===== src/rtl/vga_map_pkg.sv =====
// Shared map-display constants and types, also used by the screen-to-world scaler.
package vga_map_pkg;

  localparam int unsigned SCREEN_TO_WORLD_RATIO_COL = 6;
  localparam int unsigned SCREEN_TO_WORLD_RATIO_ROW = 6;
  localparam int unsigned WORLD_COLS                = 128;
  localparam int unsigned WORLD_ROWS                = 128;
  localparam int unsigned MARGIN                    = 128;

  localparam int unsigned SCREEN_W = 12;
  localparam int unsigned WORLD_W  = 7;

  typedef logic [SCREEN_W-1:0] screen_coord_t;
  typedef logic [WORLD_W-1:0]  world_coord_t;

  typedef enum logic {
    IDLE,
    EMIT
  } state_t;

endpackage


===== src/rtl/vga_cell_counter.sv =====
// Row-major 2-D wrap counter over the sub-cell offsets of one world cell.
module vga_cell_counter #(
  parameter int unsigned RATIO_ROW = 6,
  parameter int unsigned RATIO_COL = 6
) (
  input  logic       clk,
  input  logic       reset,
  input  logic       clear,
  input  logic       enable,
  output logic [3:0] sub_row,
  output logic [3:0] sub_col,
  output logic       last
);

  localparam logic [3:0] RowMax = 4'(RATIO_ROW - 1);
  localparam logic [3:0] ColMax = 4'(RATIO_COL - 1);

  logic [3:0] row_d, col_d;

  // Next offsets: column advances, wraps to 0 and bumps the row at the end of a line.
  always_comb begin
    row_d = sub_row;
    col_d = sub_col;
    if (clear) begin
      row_d = '0;
      col_d = '0;
    end else if (enable) begin
      if (sub_col == ColMax) begin
        col_d = '0;
        row_d = (sub_row == RowMax) ? '0 : sub_row + 4'd1;
      end else begin
        col_d = sub_col + 4'd1;
      end
    end
  end

  // Offset registers; last is registered from the next offsets so it lines up with them.
  always_ff @(posedge clk) begin
    if (reset) begin
      sub_row <= '0;
      sub_col <= '0;
      last    <= 1'b0;
    end else begin
      sub_row <= row_d;
      sub_col <= col_d;
      last    <= (row_d == RowMax) && (col_d == ColMax);
    end
  end

endmodule


===== src/rtl/vga_cell_rasterizer.sv =====
// World-to-screen rasterizer: one world cell in, every covered screen pixel out in row-major order.
module vga_cell_rasterizer #(
  parameter int unsigned SCREEN_TO_WORLD_RATIO_COL = vga_map_pkg::SCREEN_TO_WORLD_RATIO_COL,
  parameter int unsigned SCREEN_TO_WORLD_RATIO_ROW = vga_map_pkg::SCREEN_TO_WORLD_RATIO_ROW,
  parameter int unsigned WORLD_COLS                = vga_map_pkg::WORLD_COLS,
  parameter int unsigned WORLD_ROWS                = vga_map_pkg::WORLD_ROWS
) (
  input  logic        clk,
  input  logic        reset,
  input  logic        cell_valid,
  output logic        cell_ready,
  input  logic [6:0]  cell_row,
  input  logic [6:0]  cell_column,
  output logic        pix_valid,
  input  logic        pix_ready,
  output logic [11:0] pix_row,
  output logic [11:0] pix_column,
  output logic [3:0]  pix_sub_row,
  output logic [3:0]  pix_sub_col,
  output logic        pix_first,
  output logic        pix_last,
  output logic        cell_err
);

  import vga_map_pkg::*;

  localparam logic [3:0] ColMax = 4'(SCREEN_TO_WORLD_RATIO_COL - 1);

  state_t        state_q;
  screen_coord_t base_col_q;
  screen_coord_t base_row_calc, base_col_calc;
  logic          accept, in_range, beat;

  assign cell_ready = (state_q == IDLE);
  assign accept     = cell_valid && cell_ready;
  assign in_range   = (32'(cell_row) < WORLD_ROWS) && (32'(cell_column) < WORLD_COLS);
  assign beat       = pix_valid && pix_ready;

  assign base_row_calc = screen_coord_t'(cell_row) * screen_coord_t'(SCREEN_TO_WORLD_RATIO_ROW);
  assign base_col_calc = screen_coord_t'(cell_column) * screen_coord_t'(SCREEN_TO_WORLD_RATIO_COL)
                         + screen_coord_t'(MARGIN);

  vga_cell_counter #(
    .RATIO_ROW(SCREEN_TO_WORLD_RATIO_ROW),
    .RATIO_COL(SCREEN_TO_WORLD_RATIO_COL)
  ) u_counter (
    .clk    (clk),
    .reset  (reset),
    .clear  (accept && in_range),
    .enable (beat),
    .sub_row(pix_sub_row),
    .sub_col(pix_sub_col),
    .last   (pix_last)
  );

  // Cell FSM; screen coordinates advance incrementally so every pix_* output is a flop.
  always_ff @(posedge clk) begin
    if (reset) begin
      state_q    <= IDLE;
      pix_valid  <= 1'b0;
      pix_first  <= 1'b0;
      pix_row    <= '0;
      pix_column <= '0;
      base_col_q <= '0;
      cell_err   <= 1'b0;
    end else begin
      cell_err <= 1'b0;
      case (state_q)
        IDLE: begin
          if (accept) begin
            if (!in_range) begin
              cell_err <= 1'b1;
            end else begin
              state_q    <= EMIT;
              pix_valid  <= 1'b1;
              pix_first  <= 1'b1;
              pix_row    <= base_row_calc;
              pix_column <= base_col_calc;
              base_col_q <= base_col_calc;
            end
          end
        end
        EMIT: begin
          if (beat) begin
            pix_first <= 1'b0;
            if (pix_last) begin
              state_q   <= IDLE;
              pix_valid <= 1'b0;
            end else if (pix_sub_col == ColMax) begin
              pix_column <= base_col_q;
              pix_row    <= pix_row + 12'd1;
            end else begin
              pix_column <= pix_column + 12'd1;
            end
          end
        end
        default: state_q <= IDLE;
      endcase
    end
  end

endmodule


===== config.mk =====
export PLATFORM = asap7
export DESIGN_NAME = vga_cell_rasterizer
export DESIGN_NICKNAME = d
export VERILOG_FILES = /design/src/rtl/vga_map_pkg.sv /design/src/rtl/vga_cell_counter.sv /design/src/rtl/vga_cell_rasterizer.sv
export SDC_FILE = /design/constraint.sdc
export NUM_CORES = 1
export LEC_CHECK = 0
export ABC_AREA = 1
export BUFFER_PORTS_ARGS = -buffer_cell BUFx4_ASAP7_75t_R
export CAP_MARGIN = 20
export CORE_MARGIN = 0.5
export CORE_UTILIZATION = 51
export CORNER = TC
export CTS_CLUSTER_SIZE = 24
export DETAILED_ROUTE_END_ITERATION = 8
export PLACE_DENSITY = 0.83
export SYNTH_ARGS = -nofsm -noshare
export SYNTH_HDL_FRONTEND = slang
export SYNTH_HIERARCHICAL = 1
export SYNTH_MINIMUM_KEEP_SIZE = 0
export SYNTH_SLANG_ARGS = --single-unit

===== constraint.sdc =====
# times in ps, capacitances in fF
create_clock -name clk -period 380 [get_ports clk]
set_clock_uncertainty 5 [all_clocks]
set_input_delay 19 -clock clk [delete_from_list [all_inputs] [get_ports clk]]
set_output_delay 19 -clock clk [all_outputs]
set_load 5 [all_outputs]

==> reports/metrics.yaml, run 1 <==
max_clock_freq_mhz: 2900
clkTransAtPathRegs_ps: 39
wl_m3_um: 445
start_util: 0.525
gp_congestion: 0.543
p_leak_nw: 49.5
power.share.clock: 0.191
tns_ps: 0
cts_sinks: 45
cp.required_ps: 420
dp.final_hpwl_um: 690
start_kind: "register"
p_switching_uw: 117
pre_cts_ws_ps: 40.6
critPathKind: "reg -> reg"
fp.coreArea_um2: 96.1
maxSlewViolCount: 0
drt-initial-drc-count: 37
postRouteWirelength_um: 880
ff2ff_setup_slack_ps: 35
mappedNetlistNets: 442
die_area_um2: 120
whs_ps: 2.10
wl_m4_um: 56
ys_warn_count: 33
yosys.area_share.simple: 0.303
cap_violations: 0
synth_compound_area_frac: 0.288
setup_ws_ps: 35.0
chipWidth_um: 10.9
drive_above_1_share: 0.345
worst_hold_path_type: "in -> reg"
avgSynthCellArea_um2: 0.119
cts_root_buf: "BUFx2"
mappedNetlistArea_um2: 50.4
peakVddDrop_uv: 2040
firstDrtPassIters: 2
worstMarginPinSlew_ps: 146
synth-seq-area-share: 0.260
seq_power_share: 0.463
synth_cell_types: 37
layout_commonest_cell: "BUFx4"
cts_tree: "done"
cts_max_level: 2
num_rows: 36
internal-power_uw: 224
area_growth_pct: 13.6
nNetsFinal: 491
setup_viol: 0
slew_headroom: 0.543
grt_first_pass_wirelength_um: 1520
status: "complete, no violations"
ctsResizeCount: 0
yosys.area_share.xor_xnor: 0.0540
diodes: 0
grt_start_max_net_pins: 25
postSynthCellCount: 424
synth_comb_area_leader: "simple AND/OR/NAND/NOR gates"
cp.arrival_ps: 385
boundaryPins: 55
worstPathMaxFanout: 17
wl_m2_um: 358
drtAntennaViolNets: 0
wire_per_inst_um: 1.61
cts_buffer_depth: 2
vias_per_cell: 6.58
finalCritPeriodShare: 0.908
sw_frac_of_total: 0.343
numCtsBuffers: 5
layout_common_cells: "53 x BUFx4, 50 x INVx1, 45 x DFFHQNx1"
utilization: 0.597
clock_latency_ps: 56
synth_adder_area_share: 0
period_needed_ps: 345
fin_area_um2: 57.3
vias: 3587
grt_pass1_vias: 3533
drc_errors: 0
grtUsageTotal: 0.0937
dieHeight_um: 10.9
rsz0062_at_grt: "false"
combPwrFrac: 0.347
overflow: 0
placed_area_um2: 56.6
cp-end-kind: "register"
io_buffers: 53
synth_seq_cells: 45
power_density_nw_per_um2: 5950
hold_viol_final: 0
==> area by class of cell <==
class / count / area (µm²)
inverters: 62 / 2.99
fillers: 547 / 38.7
repair buffers: 60 / 5.98
well taps: 72 / 2.10
flip-flops and latches: 45 / 13.1
tie cells: 1 / 0.0437
clock buffers: 7 / 0.554
multi-input cells: 298 / 32.5
==> routing by layer <==
| metal | global-route usage | vias up | share of wire |
|---|---|---|---|
| M1 | - | 1469 | - |
| M2 | 0.218 | 1927 | 0.41 |
| M3 | 0.193 | 156 | 0.51 |
| M4 | 0.0230 | 35 | 0.064 |
| M5 | 0.0190 | 0 | 0.023 |
| M6 | 0 | 0 | 0 |
| M7 | 0 | - | 0 |
==> Yosys cell counts (all sizes together) <==
cell type,number,area share
BUF,18,0.035
OR4,1,0.0020
AND4,3,0.0061
OAI22,1,0.0029
INV,62,0.059
AND2,16,0.031
NOR3,8,0.033
OA21,28,0.057
OAI21,22,0.051
DFFHQN,45,0.26
AO22,1,0.0026
OR2,1,0.0017
NAND3,8,0.028
TIELO,1,0.00087
AO21,37,0.064
OA211,7,0.016
AOI211,2,0.0069
AND3,10,0.017
AO31,1,0.0046
OR3,4,0.0069
AO32,1,0.0023
NOR2,47,0.088
NAND2,48,0.088
AOI21,35,0.081
XNOR2,6,0.019
XOR2,11,0.035
==> final timing paths <==
| check | startpoint | endpoint | cells past startpoint |
|---|---|---|---|
| setup / recovery | state_q | pix_row[2] | 8 |
| hold / removal | cell_row[0] | pix_row[1] | 4 |
| setup reg to reg | state_q | pix_row[2] | 8 |
| hold reg to reg | base_col_q[1] | base_col_q[1] | 1 |
==> registers in the layout (all words and copies together), names as in the netlist <==
name,count
u_counter/sub_row,4
pix_column,12
pix_first,1
pix_valid,1
pix_row,12
u_counter/sub_col,4
u_counter/last,1
state_q,1
base_col_q,9
==> power groups by stage <==
stage	Combinational, mW	Sequential [mW]	Clock [mW]
2_1_floorplan	0.0962	0.164	0
3_3_place_gp	0.117	0.164	0
3_5_place_dp	0.118	0.164	0
4_1_cts	0.119	0.158	0.0645
5_1_grt	0.124	0.158	0.0686
6_report	0.118	0.158	0.0651
==> cell families (layout without fill, tap and decap cells) <==
kind of cell           count (synthesis)  in the layout
buffers and inverters                 80            129
other                                  1              1
XOR/XNOR                              17             17
flip-flops                            45             45
AND/OR/NAND/NOR                      146            146
AO/OA/AOI/OAI                        135            135
==> what timing repair did <==
item	CTS	global route
setup buffers	0	0
hold buffers	3	0
hold endpoints to repair	12	0
==> per-stage QoR <==
stage	total power, mW	instances
after floorplan	0.260	424
after global placement	0.281	535
after detailed placement	0.282	535
after CTS	0.341	545
after global routing	0.351	545
final	0.341	545
==> worst max-delay path: stages (launching register included) <==
cell and delay, ps:
DFFHQNx1 64, BUFx3 42, INVx2 15, NAND2x1 16
OA21x2 53, NOR2x2 43, INVx2 41, OA21x2 33
OA21x2 21
No activity file was read; power rests on OpenSTA's default activity.
==> run 2: changes to the inputs <==
- ABC_AREA: 1 -> not set
- PLACE_DENSITY: 0.83 -> 0.84
- clock period: 380 -> 330 ps (I/O delays scaled with it)
==> reports/metrics.yaml, run 2 <==
diodes: 0  # unchanged
fp.coreArea_um2: 80.8  # was 96.1 µm²
mappedNetlistArea_um2: 42.7  # was 50.4 µm²
ctsResizeCount: 0  # unchanged
grt_first_pass_wirelength_um: 1360  # was 1520 µm
cts_buffer_depth: 2  # unchanged
wire_per_inst_um: 1.72  # was 1.61 µm
peakVddDrop_uv: 2210  # was 2040 µV
num_rows: 33  # was 36
rsz0062_at_grt: "false"  # unchanged
io_buffers: 53  # unchanged
reg2reg_depth: 6  # was 8
firstDrtPassIters: 3  # was 2
start_util: 0.528  # was 0.525
holdBufCountCts: 7  # was 3
mappedNetlistNets: 379  # was 442
cts_setup_buffers: 0  # unchanged
vias_per_cell: 6.97  # was 6.58
drt-initial-drc-count: 60  # was 37
synth_common_cells: "58 x INVx1, 45 x DFFHQNx1, 28 x AO21x1, 28 x OA211x2, 27 x NAND2x1"  # was 50 x INVx1, 45 x DFFHQNx1, 44 x NAND2x1
drc_errors: 0  # unchanged
cts_tree: "done"  # unchanged
endpoint: "pix_row[11]"  # was pix_row[2]
grtUsageTotal: 0.102  # was 0.0937
status: "complete, no violations"  # unchanged
numCtsBuffers: 5  # unchanged
crit_chain: "OR4x1, OR4x1, OR2x2, OR5x1, NOR3x1, OA21x2"  # was BUFx3, INVx2, NAND2x1, OA21x2, NOR2x2, INVx2, OA21x2, OA21x2
synth_seq_cells: 45  # unchanged
r2r-end: "pix_row[11]"  # was pix_row[2]
p_leak_nw: 45.9  # was 49.5 nW
drive_above_1_share: 0.401  # was 0.345
die_area_um2: 103  # was 120 µm²
ys.flop_type: "DFFHQNx1"  # unchanged
dieHeight_um: 10.2  # was 10.9 µm
setup_viol: 0  # unchanged
cp.required_ps: 374  # was 420 ps
cpMaxStageDelayCell: "DFFHQNx1"  # unchanged
layout_commonest_cell: "INVx1"  # was BUFx4
synth_cell_types: 36  # was 37
synth_most_common_cell: "INVx1"  # unchanged
power_density_nw_per_um2: 7690  # was 5950 nW/µm²
postRouteWirelength_um: 836  # was 880 µm
nNetsFinal: 438  # was 491
chipWidth_um: 10.2  # was 10.9 µm
synth-seq-area-share: 0.307  # was 0.260
worstMarginPinSlew_ps: 150  # was 146 ps
cp.arrival_ps: 362  # was 385 ps
drtAntennaViolNets: 0  # unchanged
area_growth_pct: 18.7  # was 13.6%
worstPathMaxFanout: 5  # was 17
layout_common_cells: "56 x INVx1, 53 x BUFx4, 44 x DFFHQNx1"  # was 53 x BUFx4, 50 x INVx1, 45 x DFFHQNx1
crit_path_start: "pix_row[2]"  # was state_q
cts_root_buf: "BUFx2"  # unchanged
path_common_cell: "OR4x1"  # was OA21x2
whs_ps: 1.17  # was 2.10 ps
tns_ps: 0  # unchanged
fin_area_um2: 50.7  # was 57.3 µm²
worst_hold_path_type: "in -> reg"  # unchanged
largestRegisters: "pix_column x12, pix_row x12, base_col_q x9"  # unchanged
ys_warn_count: 33  # unchanged
finalCritPeriodShare: 0.963  # was 0.908
boundaryPins: 55  # unchanged
grt_pass1_vias: 3034  # was 3,533
yosysTopAreaCell: "DFFHQNx1"  # unchanged
cp-end-kind: "register"  # unchanged
hold_viol_final: 0  # unchanged
synthArstFlopShare: 0  # unchanged
gp_congestion: 0.561  # was 0.543
maxSlewViolCount: 0  # unchanged
period_needed_ps: 318  # was 345 ps
grt_start_max_net_pins: 25  # unchanged
slew_headroom: 0.530  # was 0.543
cap_violations: 0  # unchanged
synth_area_leaders: "DFFHQNx1 31%, OA211x2 7.6%, XNOR2x2 6.4%, INVx1 5.9%, AO21x1 5.7%"  # was DFFHQNx1 26%, AOI21x1 8.1%, NAND2x1 7.6%, NOR2x1 7.1%, AO21x1 6.4%
timing.rr.start: "pix_row[2]"  # was state_q
cts_max_level: 2  # unchanged
placed_area_um2: 49.6  # was 56.6 µm²
start_kind: "register"  # unchanged
clkTransAtPathRegs_ps: 42  # was 39 ps
synth.top_cell.area_share: 0.307  # was 0.260
critPathKind: "reg -> reg"  # unchanged
postSynthCellCount: 361  # was 424
cpPeakStageDelay_ps: 71  # was 64 ps
avgSynthCellArea_um2: 0.118  # was 0.119 µm²
cts_sinks: 45  # unchanged
vias: 3394  # was 3,587
ff2ff_setup_slack_ps: 12  # was 35 ps
max_clock_freq_mhz: 3150  # was 2900 MHz
clock_latency_ps: 56  # about the same
overflow: 0  # unchanged
dp.final_hpwl_um: 624  # was 690 µm
[run 2: cell types whose count changed after synthesis, sizes merged, moves of 11 or more]
cell / change
NAND2: -21
OR3: +11
OAI21: -16
XNOR2: +12
OA211: +21
AOI21: -27
NOR2: -39
[run 2: worst min-delay path by stage]
stage,depth (start not counted),end,start,slack (ps)
after floorplan,1,u_counter/sub_row[3],reset,11
after global placement,2,state_q,reset,43
after detailed placement,2,state_q,reset,44
after CTS,3,pix_first,pix_ready,1
after global routing,3,pix_first,pix_ready,1
final,4,pix_column[9],cell_column[6],1
[run 2: power by group]
| group | total (mW) | internal (mW) | switching, mW |
|---|---|---|---|
| combinational | 0.128 | 0.0628 | 0.0649 |
| sequential | 0.187 | 0.175 | 0.0114 |
| clock | 0.0754 | 0.0243 | 0.0510 |
| total | 0.390 | 0.262 | 0.127 |
[run 2: per-stage QoR]
stage / std cells / util / setup WS [ps] / power (mW)
after floorplan: 361 / - / -3.97 / 0.289
after global placement: 472 / 0.613 / 19.5 / 0.318
after detailed placement: 472 / 0.613 / 14.4 / 0.320
after CTS: 487 / 0.627 / 15.1 / 0.389
after global routing: 487 / 0.627 / 6.57 / 0.399
final: 487 / 0.627 / 12.1 / 0.390
[run 2: cell type report]
class	instances	area, µm²
tie cells	1	0.0437
inverters	63	2.96
clock buffers	8	0.583
flip-flops and latches	45	13.1
multi-input cells	233	25.2
repair buffers	71	6.88
well taps	66	1.92
fillers	437	30.2
[run 2: metal layers]
metal	wire, µm	track usage	up-vias	share of wire
M1	-	-	1358	-
M2	316	0.241	1782	0.38
M3	409	0.208	217	0.49
M4	88	0.0256	37	0.11
M5	21	0.0219	0	0.025
M6	0	0	0	0
M7	0	0	-	0
[run 2: worst max-delay path, delay by kind of cell, from the launching register on]
| family | cells | cell delay (ps) |
|---|---|---|
| and+or+nand+nor | 5 | 211 |
| DFF | 1 | 71 |
| AOI/OAI and AO/OA | 1 | 23 |
[run 2: logic make-up (layout without fill, tap and decap cells)]
kind of cell	after synthesis	count (layout)	synth area share
AO/OA/AOI/OAI	107	107	0.283
AND/OR/NAND/NOR	105	105	0.227
buffers and inverters	82	142	0.103
XOR/XNOR	21	21	0.0792
flip-flops	45	45	0.307
other	1	1	0.00102
==> run 3: changes to the inputs <==
- CORE_UTILIZATION: 51 -> 50
==> reports/metrics.yaml, run 3 (synthesized netlist as in run 2, its figures left out) <==
status: "complete, no violations"  # unchanged
critPathKind: "reg -> reg"  # unchanged
fp.coreArea_um2: 84.3  # was 80.8 µm²
worstPathMaxFanout: 13  # was 5
drtAntennaViolNets: 0  # unchanged
p_switching_uw: 128  # was 127 µW
die_area_um2: 105  # was 103 µm²
drive_above_1_share: 0.406  # was 0.401
layout_common_cells: "56 x INVx1, 53 x BUFx4, 44 x DFFHQNx1"  # unchanged
cts_setup_buffers: 0  # unchanged
layout_commonest_cell: "INVx1"  # unchanged
r2r-end: "pix_row[6]"  # was pix_row[11]
max_clock_freq_mhz: 3150  # about the same
cts_max_level: 2  # unchanged
io_buffers: 53  # unchanged
period_needed_ps: 317  # was 318 ps
vias_per_cell: 6.95  # was 6.97
grt_first_pass_wirelength_um: 1340  # was 1360 µm
cp.required_ps: 369  # was 374 ps
nNetsFinal: 441  # was 438
finalCritPeriodShare: 0.962  # was 0.963
drc_errors: 0  # unchanged
dp.final_hpwl_um: 606  # was 624 µm
utilization: 0.605  # was 0.627
rsz0062_at_grt: "false"  # unchanged
sw_frac_of_total: 0.327  # about the same
min_to: "base_col_q[8]"  # was pix_column[9]
gp_congestion: 0.563  # was 0.561
grt_pass1_vias: 3072  # was 3,034
drt-initial-drc-count: 82  # was 60
clkTransAtPathRegs_ps: 40  # was 42 ps
wl_m4_um: 95  # was 88 µm
setup_ws_ps: 12.5  # was 12.1 ps
reg2reg_depth: 8  # was 6
wl_m3_um: 403  # was 409 µm
cts_root_buf: "BUFx2"  # unchanged
wire_per_inst_um: 1.67  # was 1.72 µm
setup_viol: 0  # unchanged
cpPeakStageDelay_ps: 73  # was 71 ps
hold_viol_final: 0  # unchanged
cp.arrival_ps: 357  # was 362 ps
seq_power_share: 0.475  # was 0.479
firstDrtPassIters: 4  # was 3
worst_path_dominant_cell_family: "simple AND/OR/NAND/NOR gates"  # unchanged
clock_latency_ps: 57  # was 56 ps
diodes: 0  # unchanged
vias: 3420  # was 3,394
cts_sinks: 45  # unchanged
largestRegisters: "pix_column x12, pix_row x12, base_col_q x9"  # unchanged
dieHeight_um: 10.2  # about the same
postRouteWirelength_um: 823  # was 836 µm
numCtsBuffers: 5  # unchanged
cap_violations: 0  # unchanged
cts_buffer_depth: 2  # unchanged
grt_start_max_net_pins: 25  # unchanged
num_rows: 34  # was 33
cp-end-kind: "register"  # unchanged
overflow: 0  # unchanged
chipWidth_um: 10.2  # about the same
start_kind: "register"  # unchanged
boundaryPins: 55  # unchanged
internal-power_uw: 264  # was 262 µW
power_density_nw_per_um2: 7690  # about the same
cpMaxStageDelayCell: "DFFHQNx1"  # unchanged
ff2ff_setup_slack_ps: 13  # was 12 ps
grtUsageTotal: 0.101  # was 0.102
worstMarginPinSlew_ps: 150  # about the same
peakVddDrop_uv: 2660  # was 2210 µV
combPwrFrac: 0.327  # about the same
timing.rr.start: "u_counter/sub_col[0]"  # was pix_row[2]
crit_chain: "INVx2, INVx1, OR4x1, AO22x1, BUFx3, OR3x1, AOI21x1, OA211x2"  # was OR4x1, OR4x1, OR2x2, OR5x1, NOR3x1, OA21x2
cp_num_buf_inv: 3  # was 0
area_growth_pct: 19.5  # was 18.7%
power.share.clock: 0.198  # was 0.193
hold_start: "cell_column[4]"  # was cell_column[6]
worst_hold_path_type: "in -> reg"  # unchanged
wl_m2_um: 307  # was 316 µm
start_util: 0.507  # was 0.528
p_leak_nw: 46.2  # was 45.9 nW
cts_tree: "done"  # unchanged
maxSlewViolCount: 0  # unchanged
hold_depth: 4  # unchanged
slew_headroom: 0.531  # was 0.530
pre_cts_ws_ps: 16.4  # was 14.4 ps
run 3: changes by cell type in the layout (fill, tap and decap cells not counted):
cell,before,now
BUFx3,11,12
BUFx4f,0,1
INVx3,1,2
run 3: power groups by stage:
| stage | registers (mW) | logic (mW) | clock network [mW] |
|---|---|---|---|
| after global placement | 0.193 | 0.125 | 0 |
| after CTS | 0.186 | 0.128 | 0.0777 |
| final | 0.186 | 0.128 | 0.0776 |
| after floorplan | 0.193 | 0.0958 | 0 |
| after detailed placement | 0.194 | 0.126 | 0 |
| after global routing | 0.187 | 0.134 | 0.0830 |
run 3: worst max path at each step:
stage                                     from             end  slack [ps]  cells after the start
after floorplan                        state_q  u_counter/last          -4                      8
after global placement              pix_row[2]     pix_row[11]          20                      6
after detailed placement            pix_row[2]     pix_row[11]          16                      6
after CTS                 u_counter/sub_col[0]      pix_row[6]          13                      8
after global routing      u_counter/sub_col[0]      pix_row[6]           4                      8
final                     u_counter/sub_col[0]      pix_row[6]          13                      8
run 3: routing by layer:
layer / part of all wire / up-vias / track usage
M6: 0 / 0 / 0
M2: 0.37 / 1792 / 0.234
M5: 0.021 / 0 / 0.0187
M3: 0.49 / 231 / 0.204
M7: 0 / - / 0
M4: 0.12 / 33 / 0.0305
M1: - / 1364 / -
run 3: worst reg2reg max path: cells and delay by family, from the launching register on:
kind                   cells  stage delay [ps]
buffers and inverters      3               69
AO/OA/AOI/OAI              3               76
flip-flops                 1               73
AND/OR/NAND/NOR            2               84
run 3: final cells by class:
cell class | count | area (µm²)
tie | 1 | 0.0437
multi-input combinational | 233 | 25.2
fill | 448 | 33.3
clock buffer | 7 | 0.554
inverter | 63 | 2.96
sequential | 45 | 13.1
timing repair buffer | 74 | 7.12
tap | 68 | 1.98
clock inverter | 1 | 0.0729
run 3: stage by stage:
stage	TNS [ps]	hold slack, ps	area (µm²)	instances	power, mW
2_1_floorplan	-3.97	11.2	42.7	361	0.289
3_3_place_gp	0	42.9	49.7	475	0.318
3_5_place_dp	0	43.2	49.7	475	0.320
4_1_cts	0	1.09	50.9	490	0.392
5_1_grt	0	1.72	51.0	492	0.404
6_report	0	2.25	51.0	492	0.392
run 3: repair_timing:
item,4_1_cts,5_1_grt
gates resized for setup,0,0
hold endpoints to repair,13,2
hold buffers,7,2
